`src/rtl/interrupt_dispatch.sv`:
```
// interrupt_dispatch: owns IME (with the EI one-instruction delay), detects
// pending enabled interrupts at instruction boundaries and sequences the
// five M-cycle dispatch: two idle cycles, push PC high, push PC low, jump.
module interrupt_dispatch #(
  parameter int          NUM_INT       = 5,
  parameter logic [15:0] VECTOR_BASE   = 16'h0040,
  parameter int          VECTOR_STRIDE = 8
) (
  input  logic               I_CLOCK,
  input  logic               I_RESET,
  input  logic               I_MCYCLE_STROBE,
  input  logic               I_INSTR_BOUNDARY,
  input  logic [NUM_INT-1:0] I_IF,
  input  logic [NUM_INT-1:0] I_IE,
  input  logic               I_EI,
  input  logic               I_DI,
  input  logic               I_RETI,
  input  logic [15:0]        I_PC,
  input  logic [15:0]        I_SP,
  output logic               O_BUSY,
  output logic [15:0]        O_ADDR,
  output logic [7:0]         O_DATA,
  output logic               O_MEM_WE_L,
  output logic               O_SP_LOAD,
  output logic [15:0]        O_SP_VALUE,
  output logic               O_PC_LOAD,
  output logic [15:0]        O_PC_VALUE,
  output logic               O_IF_LOAD,
  output logic [NUM_INT-1:0] O_IF,
  output logic               O_IME,
  output logic               O_WAKE
);

  typedef enum logic [2:0] {IDLE, WAIT0, WAIT1, PUSH_HI, PUSH_LO, JUMP} state_t;

  state_t             state_reg, state_next;
  logic               ime_reg, ei_pending_reg;
  logic [15:0]        pc_q, sp_q;
  logic [15:0]        addr_reg, pc_value_reg, sp_value_reg;
  logic [7:0]         data_reg;
  logic [NUM_INT-1:0] clr_mask_reg;
  logic               cancel_reg;

  logic [NUM_INT-1:0] pend_vec;
  logic               pending;
  logic               start_dispatch;
  logic               jump_strobe;

  logic [15:0]        vec_tbl  [NUM_INT];
  logic [NUM_INT-1:0] mask_tbl [NUM_INT];
  logic               sel_found;
  logic [15:0]        sel_vec;
  logic [NUM_INT-1:0] sel_mask;

  assign pend_vec = I_IF & I_IE;
  assign pending  = |pend_vec;

  // Per-source vector address and IF clear mask, fixed at elaboration.
  generate
    for (genvar gi = 0; gi < NUM_INT; gi++) begin : g_vec
      assign vec_tbl[gi]  = VECTOR_BASE + 16'(VECTOR_STRIDE * gi);
      assign mask_tbl[gi] = NUM_INT'(1) << gi;
    end
  endgenerate

  // Priority pick: lowest set bit of IF & IE wins (descending scan, last hit kept).
  always_comb begin
    sel_found = 1'b0;
    sel_vec   = 16'h0000;
    sel_mask  = '0;
    for (int i = NUM_INT - 1; i >= 0; i--) begin
      if (pend_vec[i]) begin
        sel_found = 1'b1;
        sel_vec   = vec_tbl[i];
        sel_mask  = mask_tbl[i];
      end
    end
  end

  // Dispatch sequencer state register.
  always_ff @(posedge I_CLOCK or negedge I_RESET) begin
    if (!I_RESET) state_reg <= IDLE;
    else          state_reg <= state_next;
  end

  // Next-state: one step per M-cycle strobe; IME is the registered value, so a
  // boundary that just enabled IME cannot also start a dispatch.
  always_comb begin
    state_next = state_reg;
    if (I_MCYCLE_STROBE) begin
      case (state_reg)
        IDLE:    if (I_INSTR_BOUNDARY && ime_reg && pending) state_next = WAIT0;
        WAIT0:   state_next = WAIT1;
        WAIT1:   state_next = PUSH_HI;
        PUSH_HI: state_next = PUSH_LO;
        PUSH_LO: state_next = JUMP;
        JUMP:    state_next = IDLE;
        default: state_next = IDLE;
      endcase
    end
  end

  assign start_dispatch = I_MCYCLE_STROBE && (state_reg == IDLE) && (state_next == WAIT0);

  // IME and the delayed-EI flag; EI/DI/RETI only matter while idle.
  always_ff @(posedge I_CLOCK or negedge I_RESET) begin
    if (!I_RESET) begin
      ime_reg        <= 1'b0;
      ei_pending_reg <= 1'b0;
    end else if (I_MCYCLE_STROBE && (state_reg == IDLE)) begin
      if (start_dispatch || I_DI) begin
        ime_reg        <= 1'b0;
        ei_pending_reg <= 1'b0;
      end else begin
        if (I_RETI) ime_reg <= 1'b1;
        if (I_EI && !ime_reg) begin
          ei_pending_reg <= 1'b1;
        end else if (ei_pending_reg && I_INSTR_BOUNDARY) begin
          ime_reg        <= 1'b1;
          ei_pending_reg <= 1'b0;
        end
      end
    end
  end

  // Dispatch datapath: latch PC/SP, stage push address/data one state ahead,
  // and freeze the vector choice when leaving PUSH_LO.
  always_ff @(posedge I_CLOCK or negedge I_RESET) begin
    if (!I_RESET) begin
      pc_q         <= 16'h0000;
      sp_q         <= 16'h0000;
      addr_reg     <= 16'h0000;
      data_reg     <= 8'h00;
      pc_value_reg <= 16'h0000;
      sp_value_reg <= 16'h0000;
      clr_mask_reg <= '0;
      cancel_reg   <= 1'b0;
    end else if (I_MCYCLE_STROBE) begin
      case (state_reg)
        IDLE: begin
          if (start_dispatch) begin
            pc_q <= I_PC;
            sp_q <= I_SP;
          end
        end
        WAIT1: begin
          addr_reg <= sp_q - 16'd1;
          data_reg <= pc_q[15:8];
        end
        PUSH_HI: begin
          addr_reg <= sp_q - 16'd2;
          data_reg <= pc_q[7:0];
        end
        PUSH_LO: begin
          pc_value_reg <= sel_found ? sel_vec : 16'h0000;
          sp_value_reg <= sp_q - 16'd2;
          clr_mask_reg <= sel_mask;
          cancel_reg   <= !sel_found;
        end
        default: ;
      endcase
    end
  end

  assign jump_strobe = I_MCYCLE_STROBE && (state_reg == JUMP);

  assign O_BUSY     = (state_reg != IDLE);
  assign O_ADDR     = addr_reg;
  assign O_DATA     = data_reg;
  assign O_MEM_WE_L = !(I_MCYCLE_STROBE && ((state_reg == PUSH_HI) || (state_reg == PUSH_LO)));
  assign O_SP_LOAD  = jump_strobe;
  assign O_SP_VALUE = sp_value_reg;
  assign O_PC_LOAD  = jump_strobe;
  assign O_PC_VALUE = pc_value_reg;
  assign O_IF_LOAD  = jump_strobe && !cancel_reg;
  // Live IF is used so a bit that rose during dispatch is written back intact.
  assign O_IF       = ((state_reg == JUMP) && !cancel_reg) ? (I_IF & ~clr_mask_reg) : '0;
  assign O_IME      = ime_reg;
  assign O_WAKE     = pending;

endmodule

```
`config.mk`:
```
export PLATFORM = ihp-sg13g2
export DESIGN_NAME = interrupt_dispatch
export DESIGN_NICKNAME = d
export VERILOG_FILES = /design/src/rtl/interrupt_dispatch.sv
export SDC_FILE = /design/constraint.sdc
export NUM_CORES = 1
export LEC_CHECK = 0
export BUFFER_PORTS_ARGS = -buffer_cell sg13g2_buf_1
export CORE_MARGIN = 18
export CORE_UTILIZATION = 49
export DETAILED_ROUTE_END_ITERATION = 10
export PLACE_DENSITY = 0.87
export SYNTH_ARGS = -nofsm -noshare
export SYNTH_HDL_FRONTEND = slang
export SYNTH_SLANG_ARGS = --single-unit
export TNS_END_PERCENT = 5
```
`constraint.sdc`:
```
create_clock -name I_CLOCK -period 1.2 [get_ports I_CLOCK]
set_input_delay 0.18 -clock I_CLOCK [delete_from_list [all_inputs] [get_ports I_CLOCK]]
set_output_delay 0.18 -clock I_CLOCK [all_outputs]
set_load 0.005 [all_outputs]
```
==> flow_summary.yaml, run 1 <==
routing:
  metal4_length_um: 921
  vias: 3878
  wl_metal2_mm: 9.448
  route.detailed.drc: 0
  wl_per_cell_um: 27.92
  ant_nets: 0
  dr.pass1.iters: 5
  route.metal3.wl_mm: 6.965
  routed_wl_mm: 17.37
  avgViaCountPerCell: 6.235
  first_iter_violations: 302
global_routing:
  grt_overflow_total: 0
  grt_max_degree: 17
  antenna_found_initial: 0
  grt_pass1_wl_mm: 26.49
  grt_pass1_vias: 3827
  grt_use_total_pct: 8.994
timing:
  drv_fanout: 1
  skew_ns: 0.004235
  slew_viol_final: 0
  rsz0062_at_grt: "true"
  fin_crit_sh_pct: 101.7
  min_period_ns: 1.220
  relSlewSlack_pct: 87.62
  layout_setup_ws_ns: -0.01998
  fmax_ghz: 0.8197
  timing.hold.ws_ns: 0.02961
  hold_viol_final: 0
  worst_slew_pin_slew_ns: 0.3104
  setup_viol: 5
critical_path:
  crit_family: "simple AND/OR/NAND/NOR gates"
  slowest_delay_ns: 0.23
  reg2reg_setup_slack_ns: 0.03
  r2r-start: "state_reg[2]"
  crit_end: "O_IF[3]"
  cp_cell_sequence: "nand2b_1 -> or3_2 -> nor3_2 -> buf_2"
  slowest_stage: "or3_2"
  cp-end-kind: "output port"
  critPathKind: "reg -> out"
  r2r_cells: 6
  cp.depth: 4
  arrival_ns: 1.04
  start_kind: "flop"
  cp_max_fo: 5
  critPathRequiredTime_ns: 1.02
  r2r-end: "sp_q[9]"
  worst-path-buf-inv: 1
  crit_start: "state_reg[1]"
synth:
  postSynthCellCount: 439
  synth-seq-cells: 86
  yosys_warnings: 1
  synth.distinct_cells: 35
  synth_ff_type: "dfrbpq_1"
  syn_area_um2: 7806
  yosysSeqAreaShare_pct: 53.98
  postSynthAreaPerCell_um2: 17.78
clocking:
  clk_pin_slew_ns: 0.03
  cts-root-buf: "buf_4"
  cts_tree: "done"
  cts_buffer_depth: 2
  cts_max_level: 4
  clock_latency_ns: 0.34
  clock-sinks: 86
  cts_made_buffers: 17
power_and_ir_drop:
  power_mw: 11.53
  ir_drop_mv: 26.38
  power.density_nw_per_um2: 1206
  leakage_nw: 449.5
die:
  core_um2: 15690
  die_area_um2: 26310
  dieHeight_um: 162.2
  die_w_um: 162.2
  start_util_pct: 49.76
  taps: 0
  rows: 33
  ios: 117
finish:
  layout_commonest_cell: "buf_1"
  final_core_util_pct: 60.95
  drive_above_1_share_pct: 11.41
  stdcell_area_um2: 9562
  final_cell_mix: "buf_1, dfrbpq_1, o21ai_1"
  n_antenna_cell: 0
  layout.nets: 663
  layout-area-overhead-vs-synth_pct: 22.50
flow_run:
  cap_violations: 0
placement:
  dp_hpwl_mm: 13.78
  gp_congestion: 0.5016
  place_area_um2: 8941
  port_buffers: 104
run_status:
  violations: "fanout limit, setup timing"
  outcome: "complete, but fails checks"
hold_path:
  min_path_type: "in -> reg"
  hold_depth: 2
-- synth_stat cells (3+ instances only) --
| library cell | instances | area share [%] |
|---|---|---|
| nand2_1 | 43 | 4.0 |
| a21o_1 | 8 | 1.3 |
| nand4_1 | 14 | 2.0 |
| nor4_2 | 3 | 0.84 |
| o21ai_1 | 53 | 6.2 |
| dfrbpq_1 | 86 | 54 |
| xnor2_1 | 11 | 2.0 |
| nand2b_1 | 13 | 1.5 |
| nor3_1 | 14 | 1.6 |
| inv_1 | 25 | 1.7 |
| mux2_1 | 34 | 7.9 |
| nor2_1 | 24 | 2.2 |
| nand3b_1 | 5 | 0.81 |
| xor2_1 | 4 | 0.74 |
| buf_1 | 30 | 2.8 |
| buf_2 | 3 | 0.35 |
| a22oi_1 | 10 | 1.4 |
| buf_4 | 3 | 0.56 |
| a21oi_1 | 12 | 1.4 |
| nand3_1 | 16 | 1.9 |
| or3_1 | 3 | 0.49 |
| or2_1 | 4 | 0.46 |
| buf_8 | 4 | 1.2 |
-- per-stage QoR --
stage          TNS [ns]  worst slack (ns)  std cells
2_1_floorplan         0           0.07241        450
3_3_place_gp          0           0.06211        587
3_5_place_dp   -0.03608          -0.01615        587
4_1_cts         -0.2279          -0.04642        616
5_1_grt         -0.8947          -0.09289        622
6_report       -0.08140          -0.01998        622
-- logic make-up (layout without fill, tap and decap cells) --
kind of cell / count (synthesis) / count (layout) / synth area share, %
and+or+nand+nor: 153 / 153 / 17.97
AOI/OAI and AO/OA: 85 / 85 / 10.62
other: 1 / 12 / 0.09298
DFF: 86 / 86 / 53.98
xor gates and xnor gates: 15 / 15 / 2.790
buffers and inverters: 65 / 237 / 6.648
muxes: 34 / 34 / 7.904
-- power breakdown --
| part | switching (mW) | internal, mW |
|---|---|---|
| Sequential | 0.593 | 5.74 |
| Combinational | 1.86 | 1.57 |
| Clock | 0.731 | 1.03 |
| Total | 3.19 | 8.34 |
-- worst min-delay path by stage --
| stage | start | to |
|---|---|---|
| 6_report | I_SP[15] | sp_q[15] |
| 2_1_floorplan | clr_mask_reg[3] | clr_mask_reg[3] |
| 5_1_grt | I_PC[13] | pc_q[13] |
| 3_5_place_dp | O_DATA[4] | O_DATA[4] |
| 3_3_place_gp | O_DATA[0] | O_DATA[0] |
| 4_1_cts | I_PC[13] | pc_q[13] |
-- layout make-up --
class / instances / area [um^2]
clock buffers: 17 / 391.9
clock inverters: 10 / 54.43
fillers: 782 / 6125
inverters: 25 / 136.1
multi-input cells: 287 / 3115
flip-flops and latches: 86 / 4218
tie cells: 12 / 87.09
repair buffers: 185 / 1559
-- layer usage --
| metal | part of all wire, % | vias up | GRT usage, % |
|---|---|---|---|
| Metal3 | 40 | 166 | 12.40 |
| Metal5 | 0.17 | - | 0 |
| Metal4 | 5.3 | 2 | 0.1909 |
| Metal1 | - | 1925 | - |
| Metal2 | 54 | 1785 | 24.90 |
-- repair_timing --
action | CTS | global route
setup buffers | 2 | 4
resized for setup | 9 | 11
hold buffers | 0 | 2
endpoints found under the hold margin | 0 | 2
pin swaps | 3 | 5
setup endpoints to repair | 16 | 65
(Power assumes the default switching activity.)
==> run 2, diff against run 1 <==
--- a/config.mk
+++ b/config.mk
@@ -7,9 +7,10 @@
 export LEC_CHECK = 0
 export BUFFER_PORTS_ARGS = -buffer_cell sg13g2_buf_1
 export CORE_MARGIN = 18
-export CORE_UTILIZATION = 49
+export CORE_UTILIZATION = 54
 export DETAILED_ROUTE_END_ITERATION = 10
-export PLACE_DENSITY = 0.87
+export PLACE_DENSITY = 0.91
+export SETUP_SLACK_MARGIN = 0.15
 export SYNTH_ARGS = -nofsm -noshare
 export SYNTH_HDL_FRONTEND = slang
 export SYNTH_SLANG_ARGS = --single-unit
==> constraint.sdc (replaced) <==
create_clock -name I_CLOCK -period 1.4 [get_ports I_CLOCK]
set_input_delay 0.21 -clock I_CLOCK [delete_from_list [all_inputs] [get_ports I_CLOCK]]
set_output_delay 0.21 -clock I_CLOCK [all_outputs]
set_load 0.005 [all_outputs]
==> run 2 against run 1 <==
  * Clock power shrank 14%
  * Highest routed layer unchanged
  * Clock skew grew 0.0010 ns
  * The run ends with fanout limit unresolved
  * Non-clock buffer count shrank 4
  * Sequential power shrank 14%
  * Via count shrank 3.9%
  * Final cell count shrank 0.64%
  * First-iteration DRC count grew 9.3%
  * Wire length shrank 4.3%
  * Register-to-register slack gained 0.09 ns
==> flow_summary.yaml, run 2 (synthesized netlist as in run 1, its figures left out) <==
routing:
  routed_wl_mm: 16.62
  avgViaCountPerCell: 6.031
  route.detailed.drc: 0
  first_iter_violations: 330
  ant_nets: 0
  wl_per_cell_um: 26.90
  vias: 3727
  dr.pass1.iters: 4
timing:
  fmax_ghz: 0.7675
  fin_crit_sh_pct: 93.06
  min_period_ns: 1.303
  setup_tns_ns: 0
  hold_viol_final: 0
  drv_fanout: 1
  skew_ns: 0.005273
  relSlewSlack_pct: 86.35
  setup_viol: 0
  rsz0062_at_grt: "true"
  worst_slew_pin_slew_ns: 0.3422
  slew_viol_final: 0
clocking:
  holdBufCountCts: 0
  cts_max_level: 4
  clock_latency_ns: 0.34
  cts_made_buffers: 17
  cts_tree: "done"
  cts_buffer_depth: 2
  cts-root-buf: "buf_4"
  clock-sinks: 86
  clk_pin_slew_ns: 0.04
die:
  die_area_um2: 24410
  start_util_pct: 55.73
  taps: 0
  core_um2: 14010
  ios: 117
  dieHeight_um: 156.2
  rows: 31
  die_w_um: 156.2
finish:
  layout-area-overhead-vs-synth_pct: 20.69
  drive_above_1_share_pct: 8.091
  final_cell_mix: "buf_1, dfrbpq_1, o21ai_1"
  layout_commonest_cell: "buf_1"
  n_antenna_cell: 0
  layout.nets: 659
critical_path:
  critPathKind: "reg -> out"
  critPathRequiredTime_ns: 1.19
  cp-end-kind: "output port"
  arrival_ns: 1.09
  cp_max_fo: 5
  start_kind: "flop"
  reg2reg_setup_slack_ns: 0.12
global_routing:
  grt_pass1_vias: 3707
  grt_pass1_wl_mm: 25.11
  grt_max_degree: 17
  grt_use_total_pct: 9.294
  antenna_found_initial: 0
  grt_overflow_total: 0
power_and_ir_drop:
  ir_drop_mv: 28.11
  power.density_nw_per_um2: 1038
  power_mw: 9.782
  leakage_nw: 345.5
placement:
  dp_hpwl_mm: 13.22
  port_buffers: 104
  gp_congestion: 0.5411
flow_run:
  cap_violations: 0
run_status:
  violations: "fanout limit"
  outcome: "complete, but fails checks"
hold_path:
  min_path_type: "in -> reg"
## run 2: cell count changes in the layout (fill, tap and decap cells not counted), moves of 2 or more
cell,change
buf_1,+20
buf_2,-16
buf_4,-3
buf_8,-3
dlygate4sd3_1,-2
## run 2: path summary, 6_finish.rpt
kind	start	end	cells after the start
setup / recovery	state_reg[1]	O_IF[0]	4
hold / removal	I_PC[8]	pc_q[8]	2
setup reg to reg	sp_q[3]	O_ADDR[14]	4
hold reg to reg	O_SP_VALUE[7]	O_SP_VALUE[7]	2
max in group asynchronous	I_RESET	clr_mask_reg[2]	3
min in group asynchronous	I_RESET	sp_q[5]	2
## run 2: per-stage QoR
stage                     setup slack, ns  instance area (um^2)  hold slack [ns]  util (%)  cells
final                             0.09714                  9420          0.05902     67.26    618
after global routing              0.01903                  9420          0.02253     67.26    618
after CTS                         0.09703                  9324          0.04515     66.58    610
after detailed placement          0.09406                  8751           0.2748     62.48    573
after global placement             0.1633                  8751           0.2709     62.48    573
after floorplan                    0.2724                  7885           0.2629         -    450
## run 2: worst max-delay path, stage by stage, from the launching register on
cell and delay, ns:
dfrbpq_2 0.19, nand2b_2 0.12, or3_2 0.24, nor3_2 0.11
buf_2 0.09
## run 2: where the power goes
group | internal, mW | switching, mW | total, mW
registers | 4.92 | 0.559 | 5.48
logic | 1.29 | 1.51 | 2.79
clock network | 0.883 | 0.623 | 1.51
## run 2: per-layer routing
metal	vias to the layer above	wire, um	global-route usage (%)	part of all wire [%]
Metal5	-	17	0	0.10
Metal4	3	768	0.3014	4.6
Metal3	133	7266	13.79	44
Metal2	1679	8572	24.34	52
Metal1	1912	-	-	-
## run 2: area by class of cell
| cell class | instances | area [um^2] |
|---|---|---|
| clock buffers | 17 | 391.9 |
| clock inverters | 10 | 54.43 |
| fillers | 674 | 4585 |
| inverters | 25 | 141.5 |
| multi-input cells | 287 | 3115 |
| flip-flops and latches | 86 | 4218 |
| tie cells | 12 | 87.09 |
| repair buffers | 181 | 1412 |
## run 2: timing repair
item / CTS / global route
setup buffers: 10 / 8
pin swaps: 1 / 5
resized for setup: 11 / 8
setup endpoints to repair: 34 / 68
cloned: 0 / 0
==> run 3, diff against run 2 <==
==> constraint.sdc (replaced) <==
create_clock -name I_CLOCK -period 1.3 [get_ports I_CLOCK]
set_input_delay 0.195 -clock I_CLOCK [delete_from_list [all_inputs] [get_ports I_CLOCK]]
set_output_delay 0.195 -clock I_CLOCK [all_outputs]
set_load 0.005 [all_outputs]
==> run 3 against run 2 <==
  * The run still ends with fanout limit unresolved
  * Sequential cell count unchanged
  * Wire length is 4.2% higher
  * Power increased by 9.9%
  * Sequential share of layout area fell by 1.5 points
  * Critical path type unchanged
  * Critical endpoint is now O_IF[4]
  * Die area is the same
  * Utilization grew 2.3 points
  * Hold slack worse by 0.013 ns
==> flow_summary.yaml, run 3 (synthesized netlist as in run 1, its figures left out) <==
clocking:
  clock-sinks: 86
  cts_tree: "done"
  clk_pin_slew_ns: 0.04
  cts_made_buffers: 17
  cts_buffer_depth: 2
  clock_latency_ns: 0.34
  holdBufCountCts: 0
  cts_max_level: 4
  cts-root-buf: "buf_4"
routing:
  route.metal3.wl_mm: 7.406
  wl_metal2_mm: 9.035
  ant_nets: 0
  routed.top_layer: "Metal4"
  avgViaCountPerCell: 6.165
  routed_wl_mm: 17.32
  route.detailed.drc: 0
  metal4_length_um: 882
  dr.pass1.iters: 4
  wl_per_cell_um: 28.03
  first_iter_violations: 232
  vias: 3810
placement:
  dp_hpwl_mm: 13.40
  post-place-cells: 580
  gp_congestion: 0.5474
  port_buffers: 104
finish:
  layout-area-overhead-vs-synth_pct: 24.90
  final_cell_mix: "buf_1, dfrbpq_1, o21ai_1"
  multiInputGateArea_um2: 3135
  num-fill-cells: 630
  drive_above_1_share_pct: 12.94
  final_cells: 618
  n_antenna_cell: 0
  register_area_um2: 4224
  layout.nets: 659
  layout_commonest_cell: "buf_1"
die:
  die_area_um2: 24410
  die_w_um: 156.2
  core_um2: 14010
  rows: 31
  start_util_pct: 55.73
  ios: 117
  dieHeight_um: 156.2
  taps: 0
power_and_ir_drop:
  internal-power_mw: 7.769
  power.density_nw_per_um2: 1103
  comb_power_share_pct: 29.9
  switchingPower_mw: 2.982
  leakage_nw: 335.7
  ir_drop_mv: 16.14
  swShare_pct: 27.74
  power_mw: 10.75
  power_frac_seq_pct: 54.9
  clkPwrFrac_pct: 15.1
timing:
  setup_viol: 0
  min_period_ns: 1.265
  drv_fanout: 1
  rsz0062_at_grt: "true"
  skew_ns: 0.005593
  hold_viol_final: 0
  slew_viol_final: 0
  fmax_ghz: 0.7908
  worst_slew_pin_slew_ns: 0.3473
  fin_crit_sh_pct: 97.27
  relSlewSlack_pct: 86.15
global_routing:
  antenna_found_initial: 0
  grt_use_total_pct: 9.792
  grt_pass1_wl_mm: 26.69
  grt_overflow_total: 0
  grt_pass1_vias: 3827
  grt_max_degree: 17
critical_path:
  start_kind: "flop"
  critPathKind: "reg -> out"
  reg2reg_setup_slack_ns: 0.08
  arrival_ns: 1.07
  cp_max_fo: 6
  r2r_cells: 8
  cp-end-kind: "output port"
  r2r-start: "state_reg[0]"
  r2r-end: "O_SP_VALUE[3]"
  critPathRequiredTime_ns: 1.11
hold_path:
  worstHoldStart: "I_SP[8]"
  whs_endpoint: "sp_q[8]"
  hold_depth: 2
  min_path_type: "in -> reg"
run_status:
  violations: "fanout limit"
  outcome: "complete, but fails checks"
flow_run:
  cap_violations: 0
-- run 3: changes by cell type in the layout (fill, tap and decap cells not counted), moves of 2 or more --
| cell | change |
|---|---|
| buf_4 | +3 |
| buf_8 | +2 |
| buf_2 | +13 |
| dfrbpq_2 | +3 |
| buf_16 | +6 |
| dfrbpq_1 | -3 |
| buf_1 | -24 |
-- run 3: stage by stage --
stage / utilization (%) / setup WS, ns / hold WS (ns) / setup TNS (ns) / cell area (um^2)
after global routing: 69.61 / -0.04708 / 0.006466 / -0.2385 / 9749
after CTS: 68.67 / -0.0007270 / 0.03054 / -0.0007270 / 9618
after detailed placement: 62.92 / 0.03577 / 0.2755 / 0 / 8813
after global placement: 62.92 / 0.1211 / 0.2710 / 0 / 8813
after floorplan: - / 0.1724 / 0.2629 / 0 / 7885
final: 69.61 / 0.03547 / 0.04555 / 0 / 9749
-- run 3: critical path, cell delays in order, from the launching register on --
cell and delay (ns):
dfrbpq_2 0.20, buf_8 0.08, inv_2 0.03, or3_2 0.24, nor3_2 0.09, buf_2 0.10
-- run 3: timing repair --
item                       in CTS  in global routing
gates resized for setup        49                 18
setup buffers                   4                  7
setup endpoints to repair      57                 89
pin swaps                      20                 12
-- run 3: area by class of cell --
| type | instances | share of cell area (%) |
|---|---|---|
| Clock inverter | 10 | 0.5583 |
| Clock buffer | 17 | 4.020 |
| Timing Repair Buffer | 181 | 17.63 |
| Tie cell | 12 | 0.8934 |
| Multi-Input combinational cell | 287 | 32.16 |
| Sequential cell | 86 | 43.33 |
| Inverter | 25 | 1.414 |
-- run 3: power by group through the flow --
stage | Combinational, mW | Clock, mW | Sequential [mW]
4_1_cts | 3.09 | 1.63 | 5.90
3_3_place_gp | 2.74 | 0 | 5.86
2_1_floorplan | 1.89 | 0 | 5.74
5_1_grt | 3.57 | 1.76 | 6.02
3_5_place_dp | 2.88 | 0 | 5.92
6_report | 3.22 | 1.63 | 5.91
-- run 3: per-layer routing --
layer   vias to the layer above  GRT usage, %
Metal5                        -             0
Metal4                        0        0.3580
Metal3                      133         14.74
Metal2                     1763         25.32
Metal1                     1914             -
-- run 3: worst max-delay path by stage --
stage,start,to,cells after the start
2_1_floorplan,sp_q[1],O_ADDR[14],6
3_3_place_gp,I_IF[3],pc_q[0],7
3_5_place_dp,I_MCYCLE_STROBE,O_ADDR[8],8
4_1_cts,state_reg[1],O_IF[1],4
5_1_grt,state_reg[0],O_IF[2],5
6_report,state_reg[0],O_IF[4],5
